## src/rtl/fos_chan_sched.sv

```systemverilog
// fos_chan_sched: runs NCH first-order IIR channels, y[n] = x[n-1] - a1*y[n-1],
// on one shared external multiplier, serving pending samples round-robin.
// Ports:
//   clk, reset (async active-low)
//   in_valid/in_data/in_ready : per-channel sample inputs, one-deep buffer each
//   cfg_we/cfg_clr/cfg_ch/cfg_a1 : coefficient write and delay-state clear
//   mult_x/mult_a/mult_p : shared multiplier operands and its combinational product
//   out_valid/out_ch/out_data/out_ready : tagged result stream
//   busy : sequencer active or any sample buffered
module fos_chan_sched #(
    parameter int NCH = 4,
    parameter int W   = 32,
    parameter int CW  = $clog2(NCH)
) (
    input  logic             clk,
    input  logic             reset,
    input  logic [NCH-1:0]   in_valid,
    input  logic [NCH*W-1:0] in_data,
    output logic [NCH-1:0]   in_ready,
    input  logic             cfg_we,
    input  logic             cfg_clr,
    input  logic [CW-1:0]    cfg_ch,
    input  logic [W-1:0]     cfg_a1,
    output logic [W-1:0]     mult_x,
    output logic [W-1:0]     mult_a,
    input  logic [W-1:0]     mult_p,
    output logic             out_valid,
    output logic [CW-1:0]    out_ch,
    output logic [W-1:0]     out_data,
    input  logic             out_ready,
    output logic             busy
);

    typedef enum logic [1:0] {IDLE, MUL, UPD, OUT} state_t;

    state_t         state;
    logic [W-1:0]   a1   [NCH];
    logic [W-1:0]   xd   [NCH];
    logic [W-1:0]   yd   [NCH];
    logic [W-1:0]   hold [NCH];
    logic [NCH-1:0] pend;
    logic [CW-1:0]  rr_ptr;
    logic [CW-1:0]  g;
    logic [W-1:0]   prod_r;

    logic [CW-1:0]  gnt;
    logic           gnt_ok;
    logic [CW-1:0]  idx;
    logic [W-1:0]   y;

    // Search starts one past the last served channel so every
    // pending channel is reached within NCH grants.
    always_comb begin
        gnt    = '0;
        gnt_ok = 1'b0;
        idx    = '0;
        for (int i = 1; i <= NCH; i++) begin
            idx = CW'((int'(rr_ptr) + i) % NCH);
            if (!gnt_ok && pend[idx]) begin
                gnt    = idx;
                gnt_ok = 1'b1;
            end
        end
    end

    assign y        = xd[g] - prod_r;
    assign mult_x   = (state == MUL) ? yd[g] : '0;
    assign mult_a   = (state == MUL) ? a1[g] : '0;
    assign in_ready = reset ? ~pend : '0;
    assign busy     = (state != IDLE) || (|pend);

    always_ff @(posedge clk or negedge reset) begin
        if (!reset) begin
            state     <= IDLE;
            pend      <= '0;
            rr_ptr    <= CW'(NCH - 1);
            g         <= '0;
            prod_r    <= '0;
            out_valid <= 1'b0;
            out_ch    <= '0;
            out_data  <= '0;
            for (int c = 0; c < NCH; c++) begin
                a1[c]   <= '0;
                xd[c]   <= '0;
                yd[c]   <= '0;
                hold[c] <= '0;
            end
        end else begin
            for (int c = 0; c < NCH; c++) begin
                if (in_valid[c] && !pend[c]) begin
                    hold[c] <= in_data[c*W +: W];
                    pend[c] <= 1'b1;
                end
                if (cfg_we && cfg_ch == CW'(c)) begin
                    a1[c] <= cfg_a1;
                end
            end
            unique case (state)
                IDLE: begin
                    if (gnt_ok) begin
                        g     <= gnt;
                        state <= MUL;
                    end
                end
                MUL: begin
                    prod_r <= mult_p;
                    state  <= UPD;
                end
                UPD: begin
                    xd[g]     <= hold[g];
                    yd[g]     <= y;
                    pend[g]   <= 1'b0;
                    rr_ptr    <= g;
                    out_data  <= y;
                    out_ch    <= g;
                    out_valid <= 1'b1;
                    state     <= OUT;
                end
                OUT: begin
                    if (out_ready) begin
                        out_valid <= 1'b0;
                        state     <= IDLE;
                    end
                end
            endcase
            // Placed after the UPD writes so a clear on the same edge wins.
            for (int c = 0; c < NCH; c++) begin
                if (cfg_clr && cfg_ch == CW'(c)) begin
                    xd[c] <= '0;
                    yd[c] <= '0;
                end
            end
        end
    end

endmodule

```

## config.mk

```make
export PLATFORM = asap7
export DESIGN_NAME = fos_chan_sched
export DESIGN_NICKNAME = d
export VERILOG_FILES = /design/src/rtl/fos_chan_sched.sv
export SDC_FILE = /design/constraint.sdc
export NUM_CORES = 1
export LEC_CHECK = 0
export BUFFER_PORTS_ARGS = -buffer_cell BUFx4_ASAP7_75t_R
export CORE_ASPECT_RATIO = 0.5
export CORE_UTILIZATION = 30
export CORNER = WC
export DETAILED_ROUTE_END_ITERATION = 8
export GPL_TIMING_DRIVEN = 0
export PLACE_DENSITY = 0.45
export SYNTH_ARGS = -nofsm -noshare
export SYNTH_HDL_FRONTEND = slang
export SYNTH_SLANG_ARGS = --single-unit
```

## constraint.sdc

```tcl
# times in ps, capacitances in fF
create_clock -name clk -period 870 [get_ports clk]
set_input_delay 130.5 -clock clk [delete_from_list [all_inputs] [get_ports clk]]
set_output_delay 130.5 -clock clk [all_outputs]
set_load 1 [all_outputs]
```

==> reports/metrics.cfg, run 1 <==
[status]
status = completed

[critical_path]
arrival_ps = 939
path_max_fanout = 7
cpPeakStageDelay_ps = 110
critPathTopFamily = compound AO/OA/AOI/OAI gates
cp_num_buf_inv = 3
crit_chain = BUFx6f > BUFx12f > NAND2x2 > OA211x2 > OR3x1 > FAx1 > BUFx3 > NOR2x1 > AO221x1 > AO31x2 > AO21x2 > AO31x2 > AO21x2 > AO21x1 > AO21x1 > XNOR2x2 > OAI22x1
cp-end-kind = flop
required_ps = 944
critPathSlowestCell = DFFASRHQNx1
start_kind = flop
path_class = reg2reg

[final_layout]
drive_gt1_share_pct = 30.9
area_delta_synth_final_pct = 19.8
nets = 4232
layout_common_cells = DFFASRHQNx1 (589), TIEHIx1 (589), AO21x1 (357)
regArea_sq_um = 223
fillers = 7459
antenna_cells = 0
multi_input_area_sq_um = 189
post-route-util_pct = 36.2

[detailed_routing]
drt_wl_total_um = 13600
wl_per_cell_um = 3.12
drc = 0
ant_nets = 0
first_pass_iters = 4
viasPerCell = 7.61
num_vias = 33200
drt_iter0_markers = 778

[die]
dieArea_sq_mm = 0.00167
rows = 101
initial_utilization_pct = 30.2
chipWidth_um = 56.8
pin_count = 307
core_sq_mm = 0.00149
die_height_um = 29.4

[hold_path]
hp-class = in2async

[yosys]
ys_types = 44
seq_area_frac_synth_pct = 49.5
post_synth.cell_area_avg_sq_um = 0.146
syn_inst = 3078
ys_warn_count = 1
synthArstFlopShare_pct = 100
ys_ff_latch = 589
syn_area_sq_um = 451
ys.flop_type = DFFASRHQNx1

[cts]
h-tree-depth = 2
clock_sinks = 589
path_clk_slew_ps = 22
numCtsBuffers = 34
cts_hold_buf = 0
tritoncts = done
cts_root_buf = BUFx16f
clkLatencyLatePin_ps = 119
cts_buffer_depth = 3

[sta]
tns_ps = 0
finalCriticalPeriod_ps = 865
worst_slew_pin_slew_ps = 265
whs_ps = 17.5
hold_viol_final = 0
fmax_ghz = 1.16
maxSlewViolCount = 0
slew_headroom_pct = 17.1
setup_viol = 0
period_share_pct = 99.5
rsz0062_at_grt = true
finClkSkew_ps = 13.1
layout_setup_ws_ps = 4.69

[placed_design]
place_ws_ps = -26.6
finalWeightedCongestion = 0.582
portBuffers = 306
post-dp-hpwl_um = 10200

[run]
drv_cap = 0

[global_routing]
grt_use_total_pct = 9.56
grt_pass1_wl_um = 19400
grt_pass1_vias = 29800
overflow = 0
grt_max_degree = 87

[pwr]
p_per_area_mw_per_mm2 = 7300
p_leak_uw = 5.29
ir_drop_mv = 2.83

-- stage by stage --
step                      power [uW]  instance area [sq um]  cells
after floorplan                 2820                    477   3666
after global placement          3340                    517   4277
after detailed placement        3340                    520   4284
after CTS                       3940                    539   4351
after global routing            4100                    540   4357
final                           3940                    540   4357
-- state kept, by name, summed over array words and instances, names as in the netlist --
name / count
hold: 128
a1: 128
out_data: 32
g: 2
rr_ptr: 2
out_ch: 2
state: 2
out_valid: 1
xd: 128
prod_r: 32
yd: 128
pend: 4
-- timing repair --
action	4_1_cts	5_1_grt
resized for setup	37	23
pin swaps	11	11
setup buffers	8	7
endpoints found under the setup margin	92	89
-- layout make-up --
type                    instances  share of cell area, %
well taps                     305                   1.65
clock inverters                10                  0.173
tie cells                     589                   4.77
flip-flops and latches        589                   41.4
repair buffers                328                   6.60
multi-input cells            1841                   35.1
inverters                     334                   2.71
plain buffers                 311                   4.57
clock buffers                  50                   3.09
-- path summary, 6_finish.rpt --
kind,cells after the start,from,end,slack (ps)
worst max-delay path,17,g[0],yd[118],5
worst min-delay path,1,reset,a1[46],17
worst max register to register,17,g[0],yd[118],5
worst min register to register,1,hold[123],xd[123],83
max in group asynchronous,4,reset,hold[81],424
min in group clk,2,in_data[95],hold[63],53
-- logic make-up (layout without fill, tap and decap cells) --
family / after synthesis / in the layout / share of synthesized area (%)
AOI/OAI and AO/OA: 1004 / 1004 / 24.9
and+or+nand+nor: 787 / 787 / 15.4
buffers and inverters: 647 / 1033 / 8.51
DFF: 589 / 589 / 49.5
xor gates and xnor gates: 38 / 38 / 1.36
adders and majority gates: 12 / 12 / 0.365
other: 1 / 589 / 0.00970
-- cell usage after synthesis, types with 4 or more instances --
cell,number,area (sq um)
BUFx3,7,0.612
INVx1,332,14.5
OAI21x1,38,4.43
MAJx2,11,1.44
DFFASRHQNx1,589,223
AO221x1,9,1.31
AO22x1,5,0.656
OAI22x1,156,22.7
XNOR2x2,18,2.89
OR3x1,32,2.80
OR2x2,23,2.01
XOR2x2,18,2.89
NOR2x1,302,26.4
OA21x2,98,10.0
AO211x2,6,1.40
AO21x1,359,31.4
AND3x1,20,1.75
AND2x2,71,6.21
AND4x1,17,1.74
AOI21x1,25,2.92
AO31x2,7,1.63
NAND2x1,316,27.6
OA211x2,282,32.9
AO32x1,4,0.467
BUFx6f,4,0.583
BUFx2,297,21.7
-- metal layers --
metal	track usage, %	up-vias	wire, um
M4	1.78	351	843
M2	23.9	19700	5790
M7	0	-	0
M6	0	0	0
M1	-	11500	-
M5	1.98	2	463
M3	19.2	1568	6510
-- worst register-to-register path, stage delays in order, from the launching register on --
cell         delay (ps)
DFFASRHQNx1         110
BUFx6f               47
BUFx12f              30
NAND2x2              15
OA211x2              63
OR3x1                53
FAx1                 34
BUFx3                48
NOR2x1               18
AO221x1              54
AO31x2               37
AO21x2               46
AO31x2               38
AO21x2               46
AO21x1               45
AO21x1               39
XNOR2x2              63
OAI22x1              39
-- power by group --
part           total [uW]  switching, uW  internal [uW]  leakage, uW
combinational        2240           1170           1070         3.59
sequential           1120            207            915         1.31
clock                 573            232            340        0.383
total                3940           1610           2330         5.29
Power figures use the tool's default switching activity.
==> inputs of run 2 (changes only) <==
Settings changed: RECOVER_POWER set to 100.
==> reports/metrics.cfg, run 2 (synthesized netlist as in run 1, its figures left out) <==
[sta]
finalCriticalPeriod_ps = 861
worst_slew_pin_slew_ps = 661
whs_ps = 53.6
hold_viol_final = 0
layout_setup_ws_ps = 8.86
finClkSkew_ps = 13.2
setup_viol = 0
slew_headroom_pct = -107
period_share_pct = 99.0
maxSlewViolCount = 299
rsz0062_at_grt = true
fmax_ghz = 1.16

[die]
initial_utilization_pct = 30.2
pin_count = 307
core_sq_mm = 0.00149
chipWidth_um = 56.8
die_height_um = 29.4
rows = 101
dieArea_sq_mm = 0.00167

[critical_path]
critPathSlowestCell = DFFASRHQNx1
critPathTopFamily = compound AO/OA/AOI/OAI gates
reg2regPathDepth = 17
required_ps = 943
r2r_slack_ps = 9
cp_num_buf_inv = 3
cpPeakStageDelay_ps = 109
regToRegEndpoint = yd[118]
start_kind = flop
crit_chain = BUFx6f > BUFx12f > NAND2x2 > OA211x2 > OR3x1 > FAx1 > BUFx3 > NOR2x1 > AO221x1 > AO31x2 > AO21x2 > AO31x2 > AO21x2 > AO21x1 > AO21x1 > XNOR2x2 > OAI22x1
arrival_ps = 934
cp-end-kind = flop
path_max_fanout = 7
path_class = reg2reg
r2r-start = g[0]

[cts]
clock_sinks = 589
h-tree-depth = 2
tritoncts = done
path_clk_slew_ps = 25
cts_buffer_depth = 3
numCtsBuffers = 34
clkLatencyLatePin_ps = 118
cts_root_buf = BUFx16f

[run]
drv_cap = 0

[final_layout]
antenna_cells = 0
instances_no_fill = 4357
drive_gt1_share_pct = 30.9
area_delta_synth_final_pct = 19.3
nets = 4232
post-route-util_pct = 36.0
layout_common_cells = DFFASRHQNx1 (589), TIEHIx1 (589), AO21x1 (357)

[status]
status = finished, violations left
failed_checks = slew limit

[placed_design]
finalWeightedCongestion = 0.582
post-dp-hpwl_um = 10200
dp_cells = 4284
place_ws_ps = -26.6
portBuffers = 306

[pwr]
p_leak_uw = 5.24
ir_drop_mv = 2.83
p_per_area_mw_per_mm2 = 7320

[hold_path]
hold_end = hold[63]
min_path_cells = 2
hp-class = in2reg
hp-start = in_data[95]

[global_routing]
grt_pass1_wl_um = 19400
grt_use_total_pct = 9.56
grt_pass1_vias = 29800
overflow = 0
grt_max_degree = 87

[detailed_routing]
viasPerCell = 7.57
ant_nets = 0
first_pass_iters = 4
drt_wl_total_um = 13600
wl_per_cell_um = 3.12
num_vias = 33000
drc = 0
drt_iter0_markers = 722

[run 2: where the power goes]
part           leakage [uW]  switching (uW)  internal (uW)  total, uW
registers              1.31             207            916       1120
logic                  3.54            1170           1070       2240
clock network         0.383             232            340        573
[run 2: metrics by stage]
stage	TNS, ps	area, sq um	total power, uW
floorplan	0	477	2820
CTS	-25.3	539	3940
finish	0	538	3940
global route	-145	538	4100
global placement	-181011	517	3340
detailed placement	-297	520	3340
[run 2: routing by layer]
layer	global-route usage (%)	routed length [um]	share of wire (%)	vias to the layer above
M1	-	-	-	11500
M2	23.9	5810	43	19600
M3	19.2	6520	48	1479
M4	1.78	824	6.1	343
M5	1.98	451	3.3	2
M6	0	0	0	0
M7	0	0	0	-
[run 2: layout make-up]
type / count / area, sq um
Inverter: 334 / 14.6
Fill cell: 7463 / 955
Buffer: 311 / 24.7
Sequential cell: 589 / 223
Tie cell: 589 / 25.8
Multi-Input combinational cell: 1841 / 189
Clock buffer: 50 / 16.7
Clock inverter: 10 / 0.933
Timing Repair Buffer: 328 / 33.8
Tap cell: 305 / 8.89
[run 2: worst max path at each step]
| stage | cells past startpoint | from | endpoint |
|---|---|---|---|
| after global routing | 17 | g[0] | yd[118] |
| after floorplan | 17 | g[0] | yd[118] |
| final | 17 | g[0] | yd[118] |
| after detailed placement | 15 | g[1] | out_data[24] |
| after CTS | 11 | g[0] | mult_x[15] |
| after global placement | 3 | reset | in_ready[3] |
[run 2: what timing repair did]
action / 4_1_cts / 5_1_grt
setup buffers: 8 / 7
hold buffers: 0 / 0
pin swaps: 11 / 11
endpoints found under the setup margin: 92 / 89
gates resized for setup: 37 / 23
==> inputs of run 3 (changes only) <==
Settings changed: BUFFER_PORTS_ARGS -buffer_cell BUFx4_ASAP7_75t_R to not set, DONT_BUFFER_PORTS set to 1, PLACE_DENSITY 0.45 to 0.43.
==> reports/metrics.cfg, run 3 (synthesized netlist as in run 1, its figures left out) <==
[critical_path]
cpPeakStageDelay_ps = 325
path_max_fanout = 106
start_kind = primary input
crit_chain = BUFx2 > BUFx2 > BUFx2 > BUFx10
arrival_ps = 1016
critPathTopFamily = buffers and inverters
critPathSlowestCell = BUFx2
cp_num_buf_inv = 4
path_class = in2async
crit_top_cell = BUFx2
required_ps = 1009
cp-end-kind = async pin

[final_layout]
drive_gt1_share_pct = 25.6
multi_input_area_sq_um = 189
area_delta_synth_final_pct = 12.9
layout_common_cells = DFFASRHQNx1 (589), TIEHIx1 (589), AO21x1 (357)
antenna_cells = 0
nets = 3942
fillers = 7314
regArea_sq_um = 223
instances_no_fill = 4067

[placed_design]
post-dp-hpwl_um = 10100
dp_cells = 3975
portBuffers = 0
finalWeightedCongestion = 0.573

[cts]
numCtsBuffers = 34
cts_buffer_depth = 3
h-tree-depth = 2
clkLatencyLatePin_ps = 120
tritoncts = done
path_clk_slew_ps = 23
cts_root_buf = BUFx16f
clock_sinks = 589

[detailed_routing]
viasPerCell = 7.75
first_pass_iters = 4
drt_wl_total_um = 13500
ant_nets = 0
drc = 0
wl_per_cell_um = 3.31
drt_iter0_markers = 704
num_vias = 31500

[global_routing]
grt_pass1_wl_um = 18800
grt_max_degree = 143
grt_pass1_vias = 27600
grt_use_total_pct = 9.39
overflow = 0

[pwr]
ir_drop_mv = 2.94
finalPower_uw = 3890
p_per_area_mw_per_mm2 = 7650
p_leak_uw = 4.63

[status]
failed_checks = capacitance limit, slew limit, setup timing
status = finished, violations left

[die]
dieArea_sq_mm = 0.00167
rows = 101
chipWidth_um = 56.8
initial_utilization_pct = 30.2
die_height_um = 29.4
pin_count = 307
core_sq_mm = 0.00149

[sta]
period_share_pct = 101
setup_viol = 34
whs_ps = 14.4
slew_headroom_pct = -145
hold_viol_final = 0
finalCriticalPeriod_ps = 877
rsz0062_at_grt = true
maxSlewViolCount = 319
worst_slew_pin_slew_ps = 784
layout_setup_ws_ps = -7.36
fmax_ghz = 1.14
finClkSkew_ps = 14.8

[hold_path]
hp-class = in2reg

[run]
drv_cap = 2

-- run 3: layer usage --
layer | wire length [um] | track usage [%]
M4 | 976 | 2.38
M7 | 0 | 0
M6 | 0 | 0
M5 | 709 | 2.86
M3 | 6110 | 17.9
M2 | 5680 | 23.1
-- run 3: stage by stage --
step	setup TNS, ps	util (%)	setup slack (ps)	instance area, sq um
finish	-129	34.1	-7.36	509
global placement	-366	32.5	-30.6	485
global route	-269	34.1	-16.8	509
floorplan	0	-	74.6	477
detailed placement	-352	32.6	-29.9	487
CTS	-17.5	34.0	-6.27	508
-- run 3: layout make-up --
class                   count  area share [%]
inverters                 334            2.88
flip-flops and latches    589            43.9
tie cells                 589            5.06
plain buffers             311            4.74
clock buffers              47            3.41
repair buffers             38           0.756
multi-input cells        1841            37.2
well taps                 305            1.75
clock inverters            13           0.309
-- run 3: where the power goes --
part / switching [uW] / internal, uW
Sequential: 211 / 916
Clock: 238 / 358
Combinational: 1150 / 1010
Total: 1600 / 2280
-- run 3: path summary, 6_finish.rpt --
check / slack [ps] / end / start / cells past startpoint
worst max-delay path: -7 / hold[87] / reset / 4
worst min-delay path: 14 / prod_r[9] / mult_p[9] / 1
worst max register to register: 0.9 / yd[120] / g[0] / 17
worst min register to register: 83 / xd[97] / hold[97] / 1
max in group clk: 0.9 / yd[120] / g[0] / 17
min in group asynchronous: 30 / a1[57] / reset / 1
-- run 3: what timing repair did --
action,in CTS,in global routing
endpoints found under the setup margin,97,85
endpoints found under the hold margin,96,0
pin swaps,12,13
hold buffers,6,0
setup buffers,11,13
